==> src/rtl/ps2_pkg.sv <==
// Shared PS/2 types and constants for the host transmitter and the keyboard receiver.
package ps2_pkg;

    typedef enum logic [2:0] {IDLE, INHIBIT, REQ, DATA, ACK, WAIT_IDLE} ps2_tx_st_t;

    localparam int unsigned PS2_FRAME_BITS = 11;
    localparam int unsigned PS2_DATA_BITS  = 8;

    // PS/2 parity makes the total count of ones in data plus parity odd
    function automatic logic odd_parity(input logic [PS2_DATA_BITS-1:0] d);
        return ~^d;
    endfunction

endpackage

==> src/rtl/ps2_line_sync.sv <==
// Two-flop synchronizer for one raw PS/2 line plus a falling-edge detector.
module ps2_line_sync (
    input  logic clk,
    input  logic reset,
    input  logic line_raw,
    output logic sync_now,
    output logic fall_c
);

    logic meta_q, meta_d;
    logic now_q,  now_d;
    logic prev_q, prev_d;

    always_comb begin
        meta_d = line_raw;
        now_d  = meta_q;
        prev_d = now_q;
    end

    // Idle lines float high, so reset to 1 to avoid a false fall after reset
    always_ff @(posedge clk) begin
        if (reset) begin
            meta_q <= 1'b1;
            now_q  <= 1'b1;
            prev_q <= 1'b1;
        end else begin
            meta_q <= meta_d;
            now_q  <= now_d;
            prev_q <= prev_d;
        end
    end

    assign sync_now = now_q;
    assign fall_c   = prev_q & ~now_q;

endmodule

==> src/rtl/ps2_host_tx.sv <==
// PS/2 host-to-device command transmitter driving open-drain clock/data enables.
// Optional watchdog enabled by defining PS2_HOST_TX_TIMEOUT_EN.
module ps2_host_tx
    import ps2_pkg::*;
#(
    parameter int unsigned INHIBIT_CYCLES = 5000,
    parameter int unsigned TIMEOUT_CYCLES = 750000
) (
    input  logic       clk,
    input  logic       reset,
    input  logic [7:0] din,
    input  logic       din_valid,
    output logic       tx_ready,
    output logic       tx_busy,
    output logic       tx_done,
    output logic       tx_ack_ok,
    output logic       tx_err,
    input  logic       kbd_clk,
    input  logic       kbd_dat,
    output logic       kbd_clk_oe,
    output logic       kbd_dat_oe
);

    localparam int unsigned INH_W = $clog2(INHIBIT_CYCLES + 1);
    localparam int unsigned SH_W  = PS2_DATA_BITS + 1;
    localparam int unsigned CNT_W = 4;

    logic clk_sync, clk_fall_c;
    logic dat_sync, unused_dat_fall_c;

    ps2_tx_st_t       state_q, state_d;
    logic [SH_W-1:0]  sh_q, sh_d;
    logic [CNT_W-1:0] cnt_q, cnt_d;
    logic [INH_W-1:0] inh_q, inh_d;
    logic ack_q, ack_d;
    logic clk_oe_q, clk_oe_d;
    logic dat_oe_q, dat_oe_d;
    logic done_q, done_d;
    logic ack_ok_q, ack_ok_d;
    logic ready_q, ready_d;
    logic busy_q, busy_d;

`ifdef PS2_HOST_TX_TIMEOUT_EN
    localparam int unsigned WD_W = $clog2(TIMEOUT_CYCLES + 1);
    logic [WD_W-1:0] wd_q, wd_d;
    logic err_q, err_d;
`endif

    ps2_line_sync u_clk_sync (
        .clk      (clk),
        .reset    (reset),
        .line_raw (kbd_clk),
        .sync_now (clk_sync),
        .fall_c   (clk_fall_c)
    );

    ps2_line_sync u_dat_sync (
        .clk      (clk),
        .reset    (reset),
        .line_raw (kbd_dat),
        .sync_now (dat_sync),
        .fall_c   (unused_dat_fall_c)
    );

    always_comb begin
        state_d  = state_q;
        sh_d     = sh_q;
        cnt_d    = cnt_q;
        inh_d    = inh_q;
        ack_d    = ack_q;
        dat_oe_d = dat_oe_q;
        done_d   = 1'b0;
        ack_ok_d = 1'b0;
`ifdef PS2_HOST_TX_TIMEOUT_EN
        wd_d     = wd_q;
        err_d    = 1'b0;
`endif

        case (state_q)
            IDLE: begin
                dat_oe_d = 1'b0;
                if (din_valid) begin
                    sh_d    = {odd_parity(din), din};
                    cnt_d   = '0;
                    inh_d   = '0;
                    state_d = INHIBIT;
                end
            end
            INHIBIT: begin
                if (inh_q == INH_W'(INHIBIT_CYCLES - 1)) begin
                    state_d  = REQ;
                    dat_oe_d = 1'b1;
`ifdef PS2_HOST_TX_TIMEOUT_EN
                    wd_d     = '0;
`endif
                end else begin
                    inh_d = inh_q + INH_W'(1);
                end
            end
            // Ones shift in behind the frame so the stop fall releases the line
            REQ, DATA: begin
                if (clk_fall_c) begin
                    dat_oe_d = ~sh_q[0];
                    sh_d     = {1'b1, sh_q[SH_W-1:1]};
                    cnt_d    = cnt_q + CNT_W'(1);
                    if (state_q == REQ) begin
                        state_d = DATA;
                    end else if (cnt_q == CNT_W'(PS2_FRAME_BITS - 2)) begin
                        state_d = ACK;
                    end
                end
            end
            ACK: begin
                if (clk_fall_c) begin
                    ack_d   = ~dat_sync;
                    state_d = WAIT_IDLE;
                end
            end
            WAIT_IDLE: begin
                if (clk_sync && dat_sync) begin
                    done_d   = 1'b1;
                    ack_ok_d = ack_q;
                    state_d  = IDLE;
                end
            end
            default: state_d = IDLE;
        endcase

`ifdef PS2_HOST_TX_TIMEOUT_EN
        // Completion in the same cycle takes priority over the watchdog
        if (state_q inside {REQ, DATA, ACK, WAIT_IDLE}) begin
            if (!done_d && (wd_q == WD_W'(TIMEOUT_CYCLES - 1))) begin
                state_d  = IDLE;
                dat_oe_d = 1'b0;
                err_d    = 1'b1;
            end else begin
                wd_d = wd_q + WD_W'(1);
            end
        end
`endif

        clk_oe_d = (state_d == INHIBIT);
        ready_d  = (state_d == IDLE);
        busy_d   = (state_d != IDLE);
    end

    always_ff @(posedge clk) begin
        if (reset) begin
            state_q  <= IDLE;
            sh_q     <= '0;
            cnt_q    <= '0;
            inh_q    <= '0;
            ack_q    <= 1'b0;
            clk_oe_q <= 1'b0;
            dat_oe_q <= 1'b0;
            done_q   <= 1'b0;
            ack_ok_q <= 1'b0;
            ready_q  <= 1'b1;
            busy_q   <= 1'b0;
        end else begin
            state_q  <= state_d;
            sh_q     <= sh_d;
            cnt_q    <= cnt_d;
            inh_q    <= inh_d;
            ack_q    <= ack_d;
            clk_oe_q <= clk_oe_d;
            dat_oe_q <= dat_oe_d;
            done_q   <= done_d;
            ack_ok_q <= ack_ok_d;
            ready_q  <= ready_d;
            busy_q   <= busy_d;
        end
    end

`ifdef PS2_HOST_TX_TIMEOUT_EN
    always_ff @(posedge clk) begin
        if (reset) begin
            wd_q  <= '0;
            err_q <= 1'b0;
        end else begin
            wd_q  <= wd_d;
            err_q <= err_d;
        end
    end

    assign tx_err = err_q;
`else
    assign tx_err = 1'b0;
`endif

    assign tx_ready   = ready_q;
    assign tx_busy    = busy_q;
    assign tx_done    = done_q;
    assign tx_ack_ok  = ack_ok_q;
    assign kbd_clk_oe = clk_oe_q;
    assign kbd_dat_oe = dat_oe_q;

endmodule

==> config.mk <==
export PLATFORM = asap7
export DESIGN_NAME = ps2_host_tx
export DESIGN_NICKNAME = d
export VERILOG_FILES = /design/src/rtl/ps2_pkg.sv /design/src/rtl/ps2_line_sync.sv /design/src/rtl/ps2_host_tx.sv
export SDC_FILE = /design/constraint.sdc
export NUM_CORES = 1
export LEC_CHECK = 0
export BUFFER_PORTS_ARGS = -buffer_cell BUFx2_ASAP7_75t_R
export CAP_MARGIN = 20
export CORE_MARGIN = 2
export CORE_UTILIZATION = 50
export CORNER = BC
export DETAILED_ROUTE_END_ITERATION = 7
export PLACE_DENSITY = 0.8
export SYNTH_ARGS = -nofsm -noshare
export SYNTH_HDL_FRONTEND = slang
export SYNTH_SLANG_ARGS = --single-unit
==> constraint.sdc <==
# times in ps, capacitances in fF
create_clock -name clk -period 560 [get_ports clk]
set_clock_uncertainty 20 [all_clocks]
set_input_delay 28 -clock clk [delete_from_list [all_inputs] [get_ports clk]]
set_output_delay 28 -clock clk [all_outputs]
set_load 5 [all_outputs]
==> asap7_excerpts/config.mk <==
# Some lines of asap7/config.mk
# A value set with ?= is a default, which the design's own settings replace.
export DONT_USE_CELLS          = *x1p*_ASAP7* *xp*_ASAP7*
export DONT_USE_CELLS          += SDF* ICG*
export PLACE_DENSITY ?= 0.60
export MIN_ROUTING_LAYER       ?= M2
export MIN_CLK_ROUTING_LAYER   ?= M4
export MAX_ROUTING_LAYER       ?= M7
==> asap7_excerpts/tech.lef <==
# Some lines of asap7/lef/asap7_tech_1x_201209.lef
LAYER M2
  TYPE ROUTING ;
  DIRECTION HORIZONTAL ;
  WIDTH 0.018 ;
  PITCH 0.045 0.036 ;
END M2
LAYER M3
  TYPE ROUTING ;
  DIRECTION VERTICAL ;
  PITCH 0.036 ;
  WIDTH 0.018 ;
END M3
LAYER M4
  TYPE ROUTING ;
  DIRECTION HORIZONTAL ;
  PITCH 0.048 ;
  WIDTH 0.024 ;
END M4
LAYER M5
  TYPE ROUTING ;
  DIRECTION VERTICAL ;
  PITCH 0.048 ;
  WIDTH 0.024 ;
END M5
LAYER M6
  TYPE ROUTING ;
  DIRECTION HORIZONTAL ;
  PITCH 0.064 ;
  WIDTH 0.032 ;
END M6
LAYER M7
  TYPE ROUTING ;
  DIRECTION VERTICAL ;
  PITCH 0.064 ;
  WIDTH 0.032 ;
  TYPE ROUTING ;
  DIRECTION VERTICAL ;
END M7
# Some lines of asap7/lef/asap7sc7p5t_28_R_1x_220121a.lef
SITE asap7sc7p5t
  CLASS CORE ;
  SIZE 0.054 BY 0.270 ;
END asap7sc7p5t
==> asap7_excerpts/setRC.tcl <==
# Some lines of asap7/setRC.tcl
# Resistance in kohm and capacitance in fF, per um of wire. Final timing uses extracted values instead.
set_layer_rc -layer M2 -resistance 4.62311E-02 -capacitance 1.84542E-01
set_layer_rc -layer M3 -resistance 3.63251E-02 -capacitance 1.53955E-01
set_layer_rc -layer M4 -resistance 2.03083E-02 -capacitance 1.89434E-01
set_layer_rc -layer M5 -resistance 1.93005E-02 -capacitance 1.71593E-01
set_layer_rc -layer M6 -resistance 1.18619E-02 -capacitance 1.76146E-01
set_layer_rc -layer M7 -resistance 1.25311E-02 -capacitance 1.47030E-01
set_wire_rc -signal -resistance 3.23151E-02 -capacitance 1.73323E-01
set_wire_rc -clock -resistance 5.13971E-02 -capacitance 1.44549E-01
==> asap7_excerpts/cells.lib <==
/* Excerpt of the cell library that the flow read, with its values unchanged. Cells: for some kinds
   of gate, the type with the most instances after synthesis of the first run. It also covers part
   of the worst setup path after synthesis of the first run. Some of that path's arcs have their
   delay table, in full. Where several tables fit an arc's edges, the slowest sets its delay; tables
   that set no delay on this path are left out. All files have the units and conditions of the
   first. Everything else is left out. */
/* asap7/lib/NLDM/asap7sc7p5t_AO_RVT_FF_nldm_211120.lib.gz */
library (asap7sc7p5t_AO_RVT_FF_nldm_211120) {
  delay_model : table_lookup;
  capacitive_load_unit (1,ff);
  leakage_power_unit : "1pW";
  time_unit : "1ps";
  voltage_unit : "1V";
  nom_temperature : 0;
  nom_voltage : 0.77;
  operating_conditions (PVT_0P77V_0C) {
    process : 1;
    temperature : 0;
    voltage : 0.77;
  }
  cell (AO21x1_ASAP7_75t_R) {
    area : 0.08748;
    leakage_power () {
      value : 82.0151;
    }
    pin (Y) {
      direction : output;
      function : "(A1 * A2) + (B)";
      max_capacitance : 46.08;
    }
    pin (A1) {
      direction : input;
      capacitance : 0.620008;
    }
    pin (A2) {
      direction : input;
      capacitance : 0.634173;
    }
    pin (B) {
      direction : input;
      capacitance : 0.634463;
    }
  }
}
/* asap7/lib/NLDM/asap7sc7p5t_INVBUF_RVT_FF_nldm_220122.lib.gz */
library (asap7sc7p5t_INVBUF_RVT_FF_nldm_211120) {
  cell (INVx1_ASAP7_75t_R) {
    area : 0.04374;
    leakage_power () {
      value : 32.6162;
    }
    pin (Y) {
      direction : output;
      function : "!A";
      max_capacitance : 46.08;
    }
    pin (A) {
      direction : input;
      capacitance : 0.683716;
    }
  }
}
/* asap7/lib/NLDM/asap7sc7p5t_OA_RVT_FF_nldm_211120.lib.gz */
library (asap7sc7p5t_OA_RVT_FF_nldm_211120) {
  lu_table_template (delay_template_7x7_x1) {
    variable_1 : input_net_transition;
    variable_2 : total_output_net_capacitance;
  }
  cell (OA21x2_ASAP7_75t_R) {
    area : 0.10206;
    pin (Y) {
      direction : output;
      function : "(A1 * B) + (A2 * B)";
      max_capacitance : 92.16;
      timing () {
        related_pin : "B";
        timing_sense : positive_unate;
        timing_type : combinational;
        when : "(A1 * !A2)";
        cell_rise (delay_template_7x7_x1) {
          index_1 ("5, 10, 20, 40, 80, 160, 320");
          index_2 ("1.44, 2.88, 5.76, 11.52, 23.04, 46.08, 92.16");
          values ( \
            "16.2206, 18.7715, 23.1502, 31.1067, 46.4611, 76.8978, 137.659", \
            "17.1387, 19.688, 24.067, 32.0298, 47.3849, 77.8255, 138.587", \
            "18.9316, 21.4773, 25.8598, 33.8223, 49.1643, 79.6105, 140.368", \
            "21.713, 24.3251, 28.7729, 36.8195, 52.1936, 82.6403, 143.418", \
            "25.7161, 28.3808, 32.8934, 40.9589, 56.4464, 86.9932, 147.727", \
            "31.0501, 33.8855, 38.5195, 46.6284, 62.1785, 92.6434, 153.608", \
            "37.5161, 40.666, 45.6937, 54.1401, 69.7116, 100.244, 161.192" \
          );
        }
      }
    }
    pin (A1) {
      direction : input;
      capacitance : 0.618357;
    }
    pin (A2) {
      direction : input;
      capacitance : 0.64849;
    }
    pin (B) {
      direction : input;
      capacitance : 0.636321;
    }
  }
}
/* asap7/lib/NLDM/asap7sc7p5t_SIMPLE_RVT_FF_nldm_211120.lib.gz */
library (asap7sc7p5t_SIMPLE_RVT_FF_nldm_250407) {
  lu_table_template (delay_template_7x7) {
    variable_1 : input_net_transition;
    variable_2 : total_output_net_capacitance;
  }
  cell (AND3x1_ASAP7_75t_R) {
    area : 0.08748;
    cell_leakage_power : 64.4823;
    leakage_power () {
      value : 64.4823;
    }
    pin (Y) {
      direction : output;
      function : "(A * B * C)";
      max_capacitance : 46.08;
    }
    pin (A) {
      direction : input;
      capacitance : 0.653322;
    }
    pin (B) {
      direction : input;
      capacitance : 0.612447;
    }
    pin (C) {
      direction : input;
      capacitance : 0.645417;
    }
  }
  cell (NAND2x1_ASAP7_75t_R) {
    area : 0.08748;
    cell_leakage_power : 73.0228;
    leakage_power () {
      value : 73.0228;
    }
    pin (Y) {
      direction : output;
      function : "(!A) + (!B)";
      max_capacitance : 46.08;
    }
    pin (A) {
      direction : input;
      capacitance : 1.07898;
    }
    pin (B) {
      direction : input;
      capacitance : 1.08055;
    }
  }
  cell (OR5x2_ASAP7_75t_R) {
    area : 0.13122;
    pin (Y) {
      direction : output;
      function : "(A) + (B) + (C) + (D) + (E)";
      max_capacitance : 92.16;
      timing () {
        related_pin : "E";
        timing_sense : positive_unate;
        timing_type : combinational;
        cell_fall (delay_template_7x7) {
          index_1 ("5, 10, 20, 40, 80, 160, 320");
          index_2 ("1.44, 2.88, 5.76, 11.52, 23.04, 46.08, 92.16");
          values ( \
            "38.7573, 42.3403, 48.0643, 57.3065, 72.8786, 100.977, 154.95", \
            "39.629, 43.2119, 48.9314, 58.1752, 73.7718, 101.849, 155.817", \
            "41.0687, 44.6497, 50.3752, 59.6173, 75.1861, 103.284, 157.262", \
            "43.5211, 47.094, 52.8211, 62.0677, 77.6479, 105.745, 159.718", \
            "46.9459, 50.6032, 56.4196, 65.7553, 81.4581, 109.614, 163.574", \
            "51.8719, 55.6202, 61.5951, 71.183, 87.1176, 115.505, 169.602", \
            "60.4413, 64.4383, 70.7547, 80.7587, 97.1399, 125.764, 180.017" \
          );
        }
      }
    }
    pin (A) {
      direction : input;
      capacitance : 0.567263;
    }
    pin (B) {
      direction : input;
      capacitance : 0.522543;
    }
    pin (C) {
      direction : input;
      capacitance : 0.520554;
    }
    pin (D) {
      direction : input;
      capacitance : 0.52043;
    }
    pin (E) {
      direction : input;
      capacitance : 0.562403;
    }
  }
}
/* asap7/lib/NLDM/asap7sc7p5t_SEQ_RVT_FF_nldm_220123.lib */
library (asap7sc7p5t_SEQ_RVT_FF_nldm_220123) {
  lu_table_template (delay_template_7x7) {
    variable_1 : input_net_transition;
    variable_2 : total_output_net_capacitance;
  }
  cell (DFFHQNx1_ASAP7_75t_R) {
    area : 0.2916;
    leakage_power () {
      value : 150.698;
    }
    pin (QN) {
      direction : output;
      function : "IQN";
      max_capacitance : 46.08;
      timing () {
        related_pin : "CLK";
        timing_sense : non_unate;
        timing_type : rising_edge;
        cell_fall (delay_template_7x7) {
          index_1 ("5, 10, 20, 40, 80, 160, 320");
          index_2 ("0.72, 1.44, 2.88, 5.76, 11.52, 23.04, 46.08");
          values ( \
            "32.221, 35.789, 41.5655, 50.4255, 65.2031, 92.4605, 145.878", \
            "33.746, 37.3171, 43.095, 51.954, 66.7169, 93.9906, 147.409", \
            "36.461, 40.0331, 45.8049, 54.6668, 69.46, 96.7046, 150.123", \
            "40.3932, 43.9543, 49.7248, 58.5865, 73.3693, 100.627, 154.045", \
            "45.564, 49.1282, 54.8955, 63.7651, 78.5317, 105.809, 159.231", \
            "52.3004, 55.8437, 61.6145, 70.4879, 85.2735, 112.537, 165.966", \
            "60.604, 64.1543, 69.9242, 78.7897, 93.5819, 120.861, 174.31" \
          );
        }
      }
    }
    pin (CLK) {
      direction : input;
      capacitance : 0.52201;
    }
    pin (D) {
      direction : input;
      capacitance : 0.62135;
    }
    ff (IQN,IQNN) {
      clocked_on : "CLK";
      next_state : "!D";
    }
  }
}
== Word-level counts from Yosys, hierarchy flattened ==
Index checks and enable logic that the tools add are counted.
Cells by class
  $add $sub $neg: 2
  bitwise logic cells: 6
  multipliers: 0
  mux-type cells: 21
  reduce and logical (&&, ||, !) cells: 15
  equal/unequal tests: 12
  div/mod/pow operators: 0
  $lt $le $gt $ge: 0
  shifts and indexed selects: 0
Operators with widths (number)
  $mux 13: 2
  $pmux 13 s2: 1
  $mux 3: 7
  $mux 9: 2
  $pmux 9 s2: 1
  $pmux 3 s5: 1
  $add 13x1->13 const B: 1
  $eq 13x13->1 const B: 1
  $reduce_and 3->1: 3
  $mux 4: 2
  $ne 2x2->1 const B: 4
  $pmux 4 s2: 1
  $reduce_xnor 8->1: 1
  $eq 3x1->1 const B: 2
  $eq 3x2->1 const B: 2
  $eq 3x3->1 const B: 2
  $logic_not 3->1: 2
  $reduce_bool 3->1: 2
  $not 1->1: 5
  $add 4x1->4 const B: 1
  $eq 4x4->1 const B: 1
  $reduce_bool 2->1: 2
  $reduce_or 2->1: 2
  $mux 1: 3
  other kinds (5): 5
Storage, ports and cells
  output and inout bits: 7
  register bits: 41
  bits in latches: 0
  memories kept: 0
  input bits: 13
  memory bits (read-only): 0
  RAM bits: 0

== Longest topological paths before layout ==
Gate-level depths: netlist of the first run.
  depth after elaboration: 6
  mapped depth: 8

== By module ==
From an unflattened synthesis of the first run, not the netlist that was laid out.
Unflattened totals
  cell total of the unflattened synthesis: 255
  area total of the unflattened synthesis: 32.820 sq um
By module, submodules not included
  ps2_host_tx: times used 1, area each 29.962 sq um, cells each 237
  ps2_line_sync: times used 2, area each 1.429 sq um, cells each 9

== Least setup slack after synthesis of the first run ==
OpenSTA, ideal clock, no wires.
  kind: reg-to-reg
  from: reg inh_q[0]
  to: reg inh_q[8]
  data required time: 529.9 ps
  data arrival time: 202.6 ps
  buffers on the path: 0
  path slack: 327.3 ps
  cell stages (with the launch flop): 7
  period minus slack after synthesis: 232.7 ps
  cell sequence: DFFHQNx1 -> OR3x2 -> OR5x2 -> NOR2x1 -> OA21x2 -> XNOR2x2 -> OA211x2
On the way
  word-level cells in the longest chain between the ends: 3
  elaborated cells on any way between the ends: 6
Ends and longest elaborated chain
  from (decl): RTL line ps2_host_tx.sv:34  | logic [INH_W-1:0] inh_q, inh_d;
  from (signal assigned): RTL line ps2_host_tx.sv:164  | inh_q <= inh_d;
  $add 13x1->13 or $eq 13x13->1 (tied branches): RTL line ps2_host_tx.sv:97, ps2_host_tx.sv:90
  $mux 13 or $ne 2x2->1 (tied branches)
  $pmux 13 s2 or $reduce_and 3->1 (tied branches)
Parallel ways exist; a longest one is shown, timed or not. The select of a mux whose other input is x is not followed.
A chain may end at the register's enable or synchronous reset.

== Worst setup path in the final report of the first run ==
  from: reg state_q[2]
  to: reg inh_q[1]
On the way
  word-level cells in the longest chain between the ends: 3
  elaborated cells on any way between the ends: 7
Ends and longest elaborated chain
  from (decl): RTL line ps2_host_tx.sv:31  | ps2_tx_st_t state_q, state_d;
  from (signal assigned): RTL line ps2_host_tx.sv:161  | state_q <= state_d;
  $eq 3x1->1 or $logic_not 3->1 (tied branches): RTL line ps2_host_tx.sv:79  | case (state_q)
  $ne 2x2->1 (no source line) or $reduce_bool 2->1 (tied branches)
  $reduce_and 3->1 (no source line)
Parallel ways exist; a longest one is shown, timed or not.

== The excerpt's cells in the synthesized netlist of the first run ==
Cells by type
  DFFHQNx1: number 41, total area 11.956 sq um
  INVx1: number 31, total area 1.356 sq um
  AO21x1: number 23, total area 2.012 sq um
  AND3x1: number 19, total area 1.662 sq um
  NAND2x1: number 13, total area 1.137 sq um
  OA21x2: number 6, total area 0.612 sq um
  OR5x2: number 1, total area 0.131 sq um
  types not in the excerpt (24): number 105, total area 11.693 sq um
  all cells: number 239, total area 30.560 sq um

== Cell delays on the worst setup path before layout of the first run ==
OpenSTA, ideal clock, no wires.
Launch
  kind: reg-to-reg
  clock arrival at the launching flip-flop: 0.0 ps
Arc by arc
  DFFHQNx1: pins CLK to QN, edge in and out rise to fall, input slew 0.0 ps, load 4.15 fF, cell delay 44.0 ps, arrival at the output 44.0 ps
  OR3x2: pins A to Y, edge in and out fall to fall, input slew 30.7 ps, load 5.39 fF, cell delay 36.8 ps, arrival at the output 80.7 ps
  OR5x2: pins E to Y, edge in and out fall to fall, input slew 20.4 ps, load 4.68 fF, cell delay 48.3 ps, arrival at the output 129.0 ps
  NOR2x1: pins B to Y, edge in and out fall to rise, input slew 22.8 ps, load 0.64 fF, cell delay 9.1 ps, arrival at the output 138.1 ps
  OA21x2: pins B to Y, edge in and out rise to rise, input slew 11.9 ps, load 1.01 fF, cell delay 16.7 ps, arrival at the output 154.9 ps
  XNOR2x2: pins B to Y, edge in and out rise to fall, input slew 8.0 ps, load 0.43 fF, cell delay 23.5 ps, arrival at the output 178.3 ps
  OA211x2: pins B to Y, edge in and out fall to fall, input slew 6.2 ps, load 0.62 fF, cell delay 24.3 ps, arrival at the output 202.6 ps
At the end point
  data arrival time: 202.6 ps
  data required time: 529.9 ps
  path slack: 327.3 ps

==> out/results.ini, run 1 <==
[outcome]
status = completed

[sta]
min_period_ps = 280
slew_headroom_pct = 70.2
final_hold_viol_count = 0
tightest_slew_ps = 95.3
drv_slew = 0
grt_setup_unrepaired = false
fmax_mhz = 3570
period_share_pct = 50.1
setup_slack_ps = 280
tns_ps = 0
setup_viol = 0

[setup_path]
r2r_slack_ps = 280
critPathLaunchType = flip-flop
rr_worst_depth = 6
crit_fanout = 13
critPathArrivalTime_ps = 301
worst-setup-path-type = reg -> reg
required_ps = 580
r2r_start = state_q[2]
reg2reg_to = inh_q[1]
end_kind = flip-flop

[layout]
post_route_cells_drive_above_1_share_pct = 29.5
final_common_cell = DFFHQNx1
syn2layout_area_growth_pct = 11.6
seqCellArea_um2 = 12.0
nNetsFinal = 276
n_antenna_cell = 0
multi_input_area_um2 = 16.0
final_cell_mix = 41 x DFFHQNx1, 36 x BUFx2, 31 x INVx1
final_area_um2 = 34.1
fillers = 303

[routing]
wirelength_um = 507
viasPerCell = 6.51
dr.first_iter.drc_count = 65
wl_per_cell_um = 1.58
vias = 2083
firstDrtPassIters = 4
ant_nets = 0
drc_errors = 0

[global_routing]
m3_usage_pct = 8.88
use_m4_pct = 1.99
grt_util_all_layers_pct = 4.57
grt_max_degree = 25
grt_pass1_wl_um = 838
gr-max-usage-layer = M2
grt_pass1_vias = 1904
grt-ovfl-total = 0
use_m2_pct = 9.55

[cts]
postCtsSetupBuffers = 0
clock_path_buffers = 2
cts-htree-levels = 2
clk_pin_slew_ps = 27
cts_tree = done
clk_latency_ps = 40
clkSinkCount = 41
ctsRootBufferMaster = BUFx2
cts_buffers = 5

[synth]
yosysUniqueCellTypes = 31
synth_seq_area_share_pct = 39.1
ys_warn_count = 1
syn_inst = 239
syn-num-nets = 252
synth_area_um2 = 30.6
synth-async-reset-ratio_pct = 0
ys.flop_type = DFFHQNx1
ys_ff_latch = 41
avgSynthCellArea_um2 = 0.128

[place]
dpl-instance-area_um2 = 32.3
portBuffers = 18
place_ws_ps = 281
gp_congestion = 0.545
post-dp-hpwl_um = 363

[power_and_ir_drop]
total_power_uw = 223
p_leak_uw = 0.0198
powerDensity_mw_per_mm2 = 6530
irDropWorstVdd_v = 0.00188

[min_path]
hp-start = din[3]
holdPathEnd = sh_q[3]
min_path_type = in -> reg
worstHoldPathCells = 5

[die]
fp.dieH_um = 11.8
coreArea_um2 = 58.4
io_pins = 20
placementRows = 28
dieArea_um2 = 140
die_w_um = 11.8
initial_core_util_pct = 52.3

[flow_run]
maxCapViolCount = 0

-- state kept, by name, indices dropped and copies added (netlist names), 3 cells and up --
name,count
sh_q,9
inh_q,13
cnt_q,4
state_q,3
-- worst max-delay path, cell delays in order (launching register included) --
cell and delay (ps):
DFFHQNx1 65, INVx1 32, OR3x2 39, AOI21x1 40, NOR2x1 37, AO21x1 22
AO32x1 22
-- synth_stat cells (all sizes together), types with 6 or more instances --
| cell type | number | area share (%) |
|---|---|---|
| AOI21 | 9 | 3.4 |
| XNOR2 | 7 | 3.7 |
| INV | 32 | 4.6 |
| BUF | 14 | 3.8 |
| OR2 | 7 | 2.0 |
| DFFHQN | 41 | 39 |
| NOR2 | 7 | 2.0 |
| NAND2 | 13 | 3.7 |
| OAI21 | 10 | 3.8 |
| OA21 | 6 | 2.0 |
| OR3 | 13 | 3.8 |
| AO21 | 23 | 6.6 |
| AND3 | 19 | 5.4 |
| OA211 | 10 | 3.8 |
| AOI211 | 9 | 5.2 |
-- through the flow --
step / hold WS (ps) / util (%) / cells
after floorplan: 10.4 / - / 239
after global placement: 10.5 / 55.4 / 299
after detailed placement: 10.7 / 55.4 / 299
after CTS: 2.10 / 58.4 / 320
after global routing: 2.48 / 58.4 / 320
final: 3.66 / 58.4 / 320
-- final cells by class --
class	count	area share, %
inverter	32	4.15
tap	56	4.79
sequential	41	35.0
timing repair buffer	31	6.62
tie	1	0.128
clock buffer	8	2.44
multi-input combinational	151	46.8
-- routing by layer --
layer | wire, um | share of wire (%) | vias up
M7 | 0 | 0 | -
M6 | 0 | 0 | 0
M5 | 26 | 5.1 | 0
M4 | 42 | 8.3 | 26
M3 | 242 | 48 | 97
M2 | 195 | 38 | 1088
M1 | - | - | 872
-- worst max path at each step --
stage / end / cells after the start / startpoint
after global placement: inh_q[4] / 6 / state_q[1]
after floorplan: inh_q[8] / 6 / inh_q[0]
after global routing: inh_q[1] / 6 / state_q[2]
after detailed placement: inh_q[1] / 6 / state_q[2]
final: inh_q[1] / 6 / state_q[2]
after CTS: inh_q[1] / 6 / state_q[2]
-- logic make-up (layout without fill, tap and decap cells) --
family                 after synthesis  count (layout)  synth area share, %
flip-flops                          41              41                 39.1
AND/OR/NAND/NOR                     71              71                 21.1
AO/OA/AOI/OAI                       72              72                 27.0
buffers and inverters               46              71                 8.44
other                                1               1                0.143
XOR/XNOR                             8               8                 4.20
-- repair_timing --
item	in CTS	in global routing
hold buffers	13	0
setup endpoints to repair	0	0
gates resized for setup	0	0
endpoints found under the hold margin	11	0
-- report_power, final --
part / internal [uW] / leakage (uW) / total [uW] / switching [uW]
sequential: 115 / 0.00653 / 119 / 3.37
combinational: 16.8 / 0.0126 / 35.7 / 18.9
clock: 32.7 / 0.000620 / 68.3 / 35.6
total: 165 / 0.0198 / 223 / 57.8
No activity file was read; power rests on OpenSTA's default activity.
==> run 2, diff against run 1 <==
clock period = 270 ps   (was 560 ps; I/O delays follow)
==> run 2 against run 1 <==
Compared with the run above:
- count of clock-buffer cells in the layout is the same
- clock power rose to 3.0 times the previous value
- utilization grew 4.4 points
- sequential power is 110% higher
- cell count up 8.8%
- non-clock buffer count grew 28
- highest routed layer unchanged
==> out/results.ini, run 2 (synthesis gave the netlist of run 1 again) <==
[cts]
clkSinkCount = 41  ; unchanged
cts_buffers = 5  ; unchanged
clock_path_buffers = 2  ; unchanged
cts-htree-levels = 2  ; unchanged
cts_tree = done  ; unchanged
ctsRootBufferMaster = BUFx2  ; unchanged
clk_latency_ps = 41  ; was 40 ps
clk_pin_slew_ps = 29  ; was 27 ps
post_cts_resized = 0  ; unchanged

[layout]
nNetsFinal = 304  ; was 276
finish.utilization_pct = 62.9  ; was 58.4%
largest_reg_flops = 13  ; unchanged
post_route_cells_drive_above_1_share_pct = 36.3  ; was 29.5%
top_register = inh_q  ; unchanged
final_cell_mix = 57 x BUFx2, 41 x DFFHQNx1, 31 x INVx1  ; was 41 x DFFHQNx1, 36 x BUFx2, 31 x INVx1
final_common_cell = BUFx2  ; was DFFHQNx1
syn2layout_area_growth_pct = 20.1  ; was 11.6%
n_antenna_cell = 0  ; unchanged
reg.largest.list = inh_q (13), sh_q (9), cnt_q (4)  ; unchanged
fillers = 283  ; was 303

[die]
initial_core_util_pct = 52.3  ; unchanged
die_w_um = 11.8  ; unchanged
placementRows = 28  ; unchanged
io_pins = 20  ; unchanged
coreArea_um2 = 58.4  ; unchanged
fp.dieH_um = 11.8  ; unchanged
dieArea_um2 = 140  ; unchanged

[routing]
vias = 2271  ; was 2083
dr_wl_m3_um = 275  ; was 242 um
dr_wl_m4_um = 46  ; was 42 um
wl_per_cell_um = 1.58  ; about the same
firstDrtPassIters = 2  ; was 4
viasPerCell = 6.53  ; was 6.51
drc_errors = 0  ; unchanged
ant_nets = 0  ; unchanged
m2_length_um = 210  ; was 195 um
wirelength_um = 550  ; was 507 um
dr.first_iter.drc_count = 19  ; was 65

[outcome]
status = completed  ; unchanged

[sta]
period_share_pct = 88.1  ; was 50.1%
grt_setup_unrepaired = false  ; unchanged
slew_headroom_pct = 71.5  ; was 70.2%
tns_ps = 0  ; unchanged
fmax_mhz = 4200  ; was 3570 MHz
drv_slew = 0  ; unchanged
setup_viol = 0  ; unchanged
setup_slack_ps = 32.1  ; was 280 ps
tightest_slew_ps = 91.3  ; was 95.3 ps
min_period_ps = 238  ; was 280 ps
final_hold_viol_count = 0  ; unchanged

[setup_path]
critPathLaunchType = flip-flop  ; unchanged
crit_fanout = 7  ; was 13
end_kind = flip-flop  ; unchanged
required_ps = 290  ; was 580 ps
worst-setup-path-type = reg -> reg  ; unchanged
critPathArrivalTime_ps = 258  ; was 301 ps

[global_routing]
grt_util_all_layers_pct = 5.00  ; was 4.57%
grt-ovfl-total = 0  ; unchanged
grt_pass1_wl_um = 922  ; was 838 um
grt_pass1_vias = 2149  ; was 1904
grt_max_degree = 24  ; was 25

[place]
portBuffers = 18  ; unchanged
post-dp-hpwl_um = 380  ; was 363 um
gp_congestion = 0.585  ; was 0.545
place_ws_ps = 30.1  ; was 281 ps

[power_and_ir_drop]
p_leak_uw = 0.0220  ; was 0.0198 uW
powerDensity_mw_per_mm2 = 14500  ; was 6530 mW/mm^2
irDropWorstVdd_v = 0.00378  ; was 0.00188 V
total_power_uw = 533  ; was 223 uW

[flow_run]
maxCapViolCount = 0  ; unchanged

[min_path]
min_path_type = in -> reg  ; unchanged

run 2: cell count changes in the layout (fill, tap and decap cells not counted):
cell and delta:
BUFx24 +1, BUFx3 +7, BUFx12 +1, BUFx2 +21
BUFx4f -2
run 2: repair_timing:
item                                   CTS  global route
endpoints found under the hold margin   24             0
setup buffers                            0             0
hold buffers                            34             0
run 2: metal layers:
metal	global-route usage (%)	part of all wire, %
M7	0	0
M6	0	0
M5	1.54	3.3
M4	1.73	8.4
M3	10.6	50
M2	10.4	38
run 2: where the power goes:
part	total, uW	internal [uW]	switching (uW)
Sequential	246	239	6.97
Clock	203	124	78.9
Combinational	83.4	41.1	42.2
Total	533	405	128
run 2: critical path, stage by stage, from the launching register on:
cell and delay, ps:
DFFHQNx1 52, OR3x2 39, OR5x2 49, NOR2x1 10, OA21x2 17, XNOR2x2 24
OA211x2 24
run 2: final timing paths:
check | from | end | slack [ps] | cells after the start
setup / recovery | inh_q[0] | inh_q[8] | 32 | 6
hold / removal | reset | u_dat_sync.sync_now | 5 | 4
setup reg to reg | inh_q[0] | inh_q[8] | 32 | 6
hold reg to reg | u_dat_sync.meta_q | u_dat_sync.sync_now | 11 | 1
run 2: cell type report:
class	instances	area [um^2]	share of cell area, %
well taps	56	1.63	4.45
clock buffers	8	1.27	3.46
tie cells	1	0.0437	0.119
inverters	32	1.41	3.85
flip-flops and latches	41	12.0	32.6
multi-input cells	151	16.0	43.5
repair buffers	59	4.40	12.0
run 2: stage by stage:
| step | hold slack, ps | cell area, um^2 | std cells |
|---|---|---|---|
| after CTS | 4.25 | 36.7 | 348 |
| final | 4.85 | 36.7 | 348 |
| after global placement | 9.52 | 33.0 | 306 |
| after floorplan | -1.95 | 30.6 | 239 |
| after global routing | 4.29 | 36.7 | 348 |
| after detailed placement | 9.65 | 33.0 | 306 |
==> run 3, diff against run 2 <==
BUFFER_PORTS_ARGS = -buffer_cell BUFx4_ASAP7_75t_R   (was -buffer_cell BUFx2_ASAP7_75t_R)
==> run 3 against run 2 <==
Compared with the run above:
- sequential share of layout area grew 0.53 points
- critical endpoint is now inh_q[1]
- total power shrank 9.3%
- maximum frequency shrank 1.9%
- worst setup slack lost 4.5 ps
- register-to-register slack lost 4 ps
- cell count shrank 2.9%
- non-clock buffer count shrank 10
==> out/results.ini, run 3 (synthesis gave the netlist of run 1 again) <==
[sta]
min_period_ps = 242  ; was 238 ps
setup_viol = 0  ; unchanged
period_share_pct = 89.8  ; was 88.1%
final_hold_viol_count = 0  ; unchanged
fmax_mhz = 4120  ; was 4200 MHz
slew_headroom_pct = 72.2  ; was 71.5%
tightest_slew_ps = 89.0  ; was 91.3 ps
tns_ps = 0  ; unchanged
drv_slew = 0  ; unchanged
grt_setup_unrepaired = false  ; unchanged
hold_ws_ps = 4.39  ; was 4.85 ps

[power_and_ir_drop]
p_leak_uw = 0.0218  ; was 0.0220 uW
irDropWorstVdd_v = 0.00293  ; was 0.00378 V
powerDensity_mw_per_mm2 = 13400  ; was 14500 mW/mm^2

[routing]
vias = 2218  ; was 2271
ant_nets = 0  ; unchanged
viasPerCell = 6.56  ; was 6.53
firstDrtPassIters = 4  ; was 2
dr_wl_m4_um = 51  ; was 46 um
dr_wl_m3_um = 270  ; was 275 um
wl_per_cell_um = 1.62  ; was 1.58 um
wirelength_um = 549  ; was 550 um
drc_errors = 0  ; unchanged
m2_length_um = 208  ; was 210 um
dr.first_iter.drc_count = 72  ; was 19

[layout]
final_cell_mix = 41 x DFFHQNx1, 31 x INVx1, 31 x BUFx2  ; was 57 x BUFx2, 41 x DFFHQNx1, 31 x INVx1
reg.largest.list = inh_q (13), sh_q (9), cnt_q (4)  ; unchanged
fillers = 280  ; was 283
n_antenna_cell = 0  ; unchanged
largest_reg_flops = 13  ; unchanged
nNetsFinal = 294  ; was 304
final_common_cell = DFFHQNx1  ; was BUFx2
syn2layout_area_growth_pct = 18.2  ; was 20.1%
top_register = inh_q  ; unchanged
post_route_cells_drive_above_1_share_pct = 34.0  ; was 36.3%

[setup_path]
worst-setup-path-type = reg -> reg  ; unchanged
critPathArrivalTime_ps = 261  ; was 258 ps
end_kind = flip-flop  ; unchanged
slowest_delay_ps = 43  ; was 52 ps
reg2reg_to = inh_q[1]  ; was inh_q[8]
crit_fanout = 13  ; was 7
critPathLaunchType = flip-flop  ; unchanged
crit_chain = INVx1 > OR3x2 > AOI21x1 > NOR2x1 > AO21x1 > AO32x1  ; was OR3x2 > OR5x2 > NOR2x1 > OA21x2 > XNOR2x2 > OA211x2
r2r_slack_ps = 28  ; was 32 ps
rr_worst_depth = 6  ; unchanged
r2r_start = state_q[2]  ; was inh_q[0]
crit_path_top_delay_cell = DFFHQNx1  ; unchanged
path_buf_inv = 1  ; was 0
crit_family = compound AO/OA/AOI/OAI gates  ; was simple AND/OR/NAND/NOR gates
required_ps = 288  ; was 290 ps

[global_routing]
grt_pass1_vias = 2056  ; was 2149
grt-ovfl-total = 0  ; unchanged
grt_util_all_layers_pct = 5.08  ; was 5.00%
grt_pass1_wl_um = 935  ; was 922 um
grt_max_degree = 19  ; was 24

[die]
placementRows = 28  ; unchanged
fp.dieH_um = 11.8  ; unchanged
dieArea_um2 = 140  ; unchanged
die_w_um = 11.8  ; unchanged
io_pins = 20  ; unchanged
coreArea_um2 = 58.4  ; unchanged
initial_core_util_pct = 52.3  ; unchanged

[cts]
clk_latency_ps = 40  ; was 41 ps
cts-htree-levels = 2  ; unchanged
clock_path_buffers = 2  ; unchanged
clkSinkCount = 41  ; unchanged
cts_buffers = 5  ; unchanged
cts_tree = done  ; unchanged
clk_pin_slew_ps = 29  ; about the same
ctsRootBufferMaster = BUFx2  ; unchanged

[min_path]
worstHoldPathCells = 6  ; was 4
hp-start = din[0]  ; was reset
holdPathEnd = sh_q[0]  ; was u_dat_sync.sync_now
min_path_type = in -> reg  ; unchanged

[flow_run]
maxCapViolCount = 0  ; unchanged

[place]
portBuffers = 18  ; unchanged
post-dp-hpwl_um = 377  ; was 380 um
gp_congestion = 0.577  ; was 0.585

[outcome]
status = completed  ; unchanged

==> run 3: changes by cell type in the layout (fill, tap and decap cells not counted), sizes merged <==
cell	delta
BUF	-10
==> run 3: routing by layer <==
metal,vias up,share of wire [%],GRT usage (%)
M4,22,9.3,1.82
M7,-,0,0
M2,1164,38,11.4
M6,0,0,0
M3,124,49,9.94
M5,0,3.6,1.60
M1,908,-,-
==> run 3: worst max-delay path by stage <==
stage,startpoint,end,slack [ps],depth (start not counted)
2_1_floorplan,inh_q[0],inh_q[8],37,6
3_3_place_gp,state_q[2],inh_q[4],28,6
3_5_place_dp,state_q[2],inh_q[1],24,6
4_1_cts,state_q[2],inh_q[1],27,6
5_1_grt,state_q[2],inh_q[1],16,6
6_report,state_q[2],inh_q[1],28,6
==> run 3: worst register-to-register path, stage delays in order, from the launching register on <==
cell and delay (ps):
DFFHQNx1 43, INVx1 20, OR3x2 36, AOI21x1 39, NOR2x1 38, AO21x1 23, AO32x1 23
==> run 3: through the flow <==
stage | cells | power [uW] | area [um^2] | worst slack [ps] | utilization (%)
3_5_place_dp | 305 | 330 | 33.4 | 23.6 | 57.2
2_1_floorplan | 239 | 316 | 30.6 | 37.3 | -
5_1_grt | 338 | 497 | 36.1 | 15.8 | 61.9
6_report | 338 | 483 | 36.1 | 27.6 | 61.9
4_1_cts | 338 | 484 | 36.1 | 26.9 | 61.9
3_3_place_gp | 305 | 330 | 33.4 | 28.2 | 57.2
==> run 3: area by class of cell <==
cell class | instances | area [um^2] | area share [%]
Tap cell | 56 | 1.63 | 4.52
Sequential cell | 41 | 12.0 | 33.1
Multi-Input combinational cell | 151 | 16.0 | 44.2
Tie cell | 1 | 0.0437 | 0.121
Clock buffer | 8 | 0.904 | 2.50
Timing Repair Buffer | 49 | 4.18 | 11.6
Inverter | 32 | 1.41 | 3.92
==> run 3: power breakdown <==
part / switching, uW / internal (uW) / total, uW / leakage [uW]
registers: 6.95 / 239 / 246 / 0.00653
clock network: 73.9 / 79.7 / 154 / 0.000718
logic: 41.2 / 42.4 / 83.7 / 0.0145
==> run 3: repair_timing <==
action                                  CTS  global route
setup buffers                             0             0
hold buffers                             25             0
endpoints found under the hold margin    24             0
resized for setup                         0             0
endpoints found under the setup margin    0             0
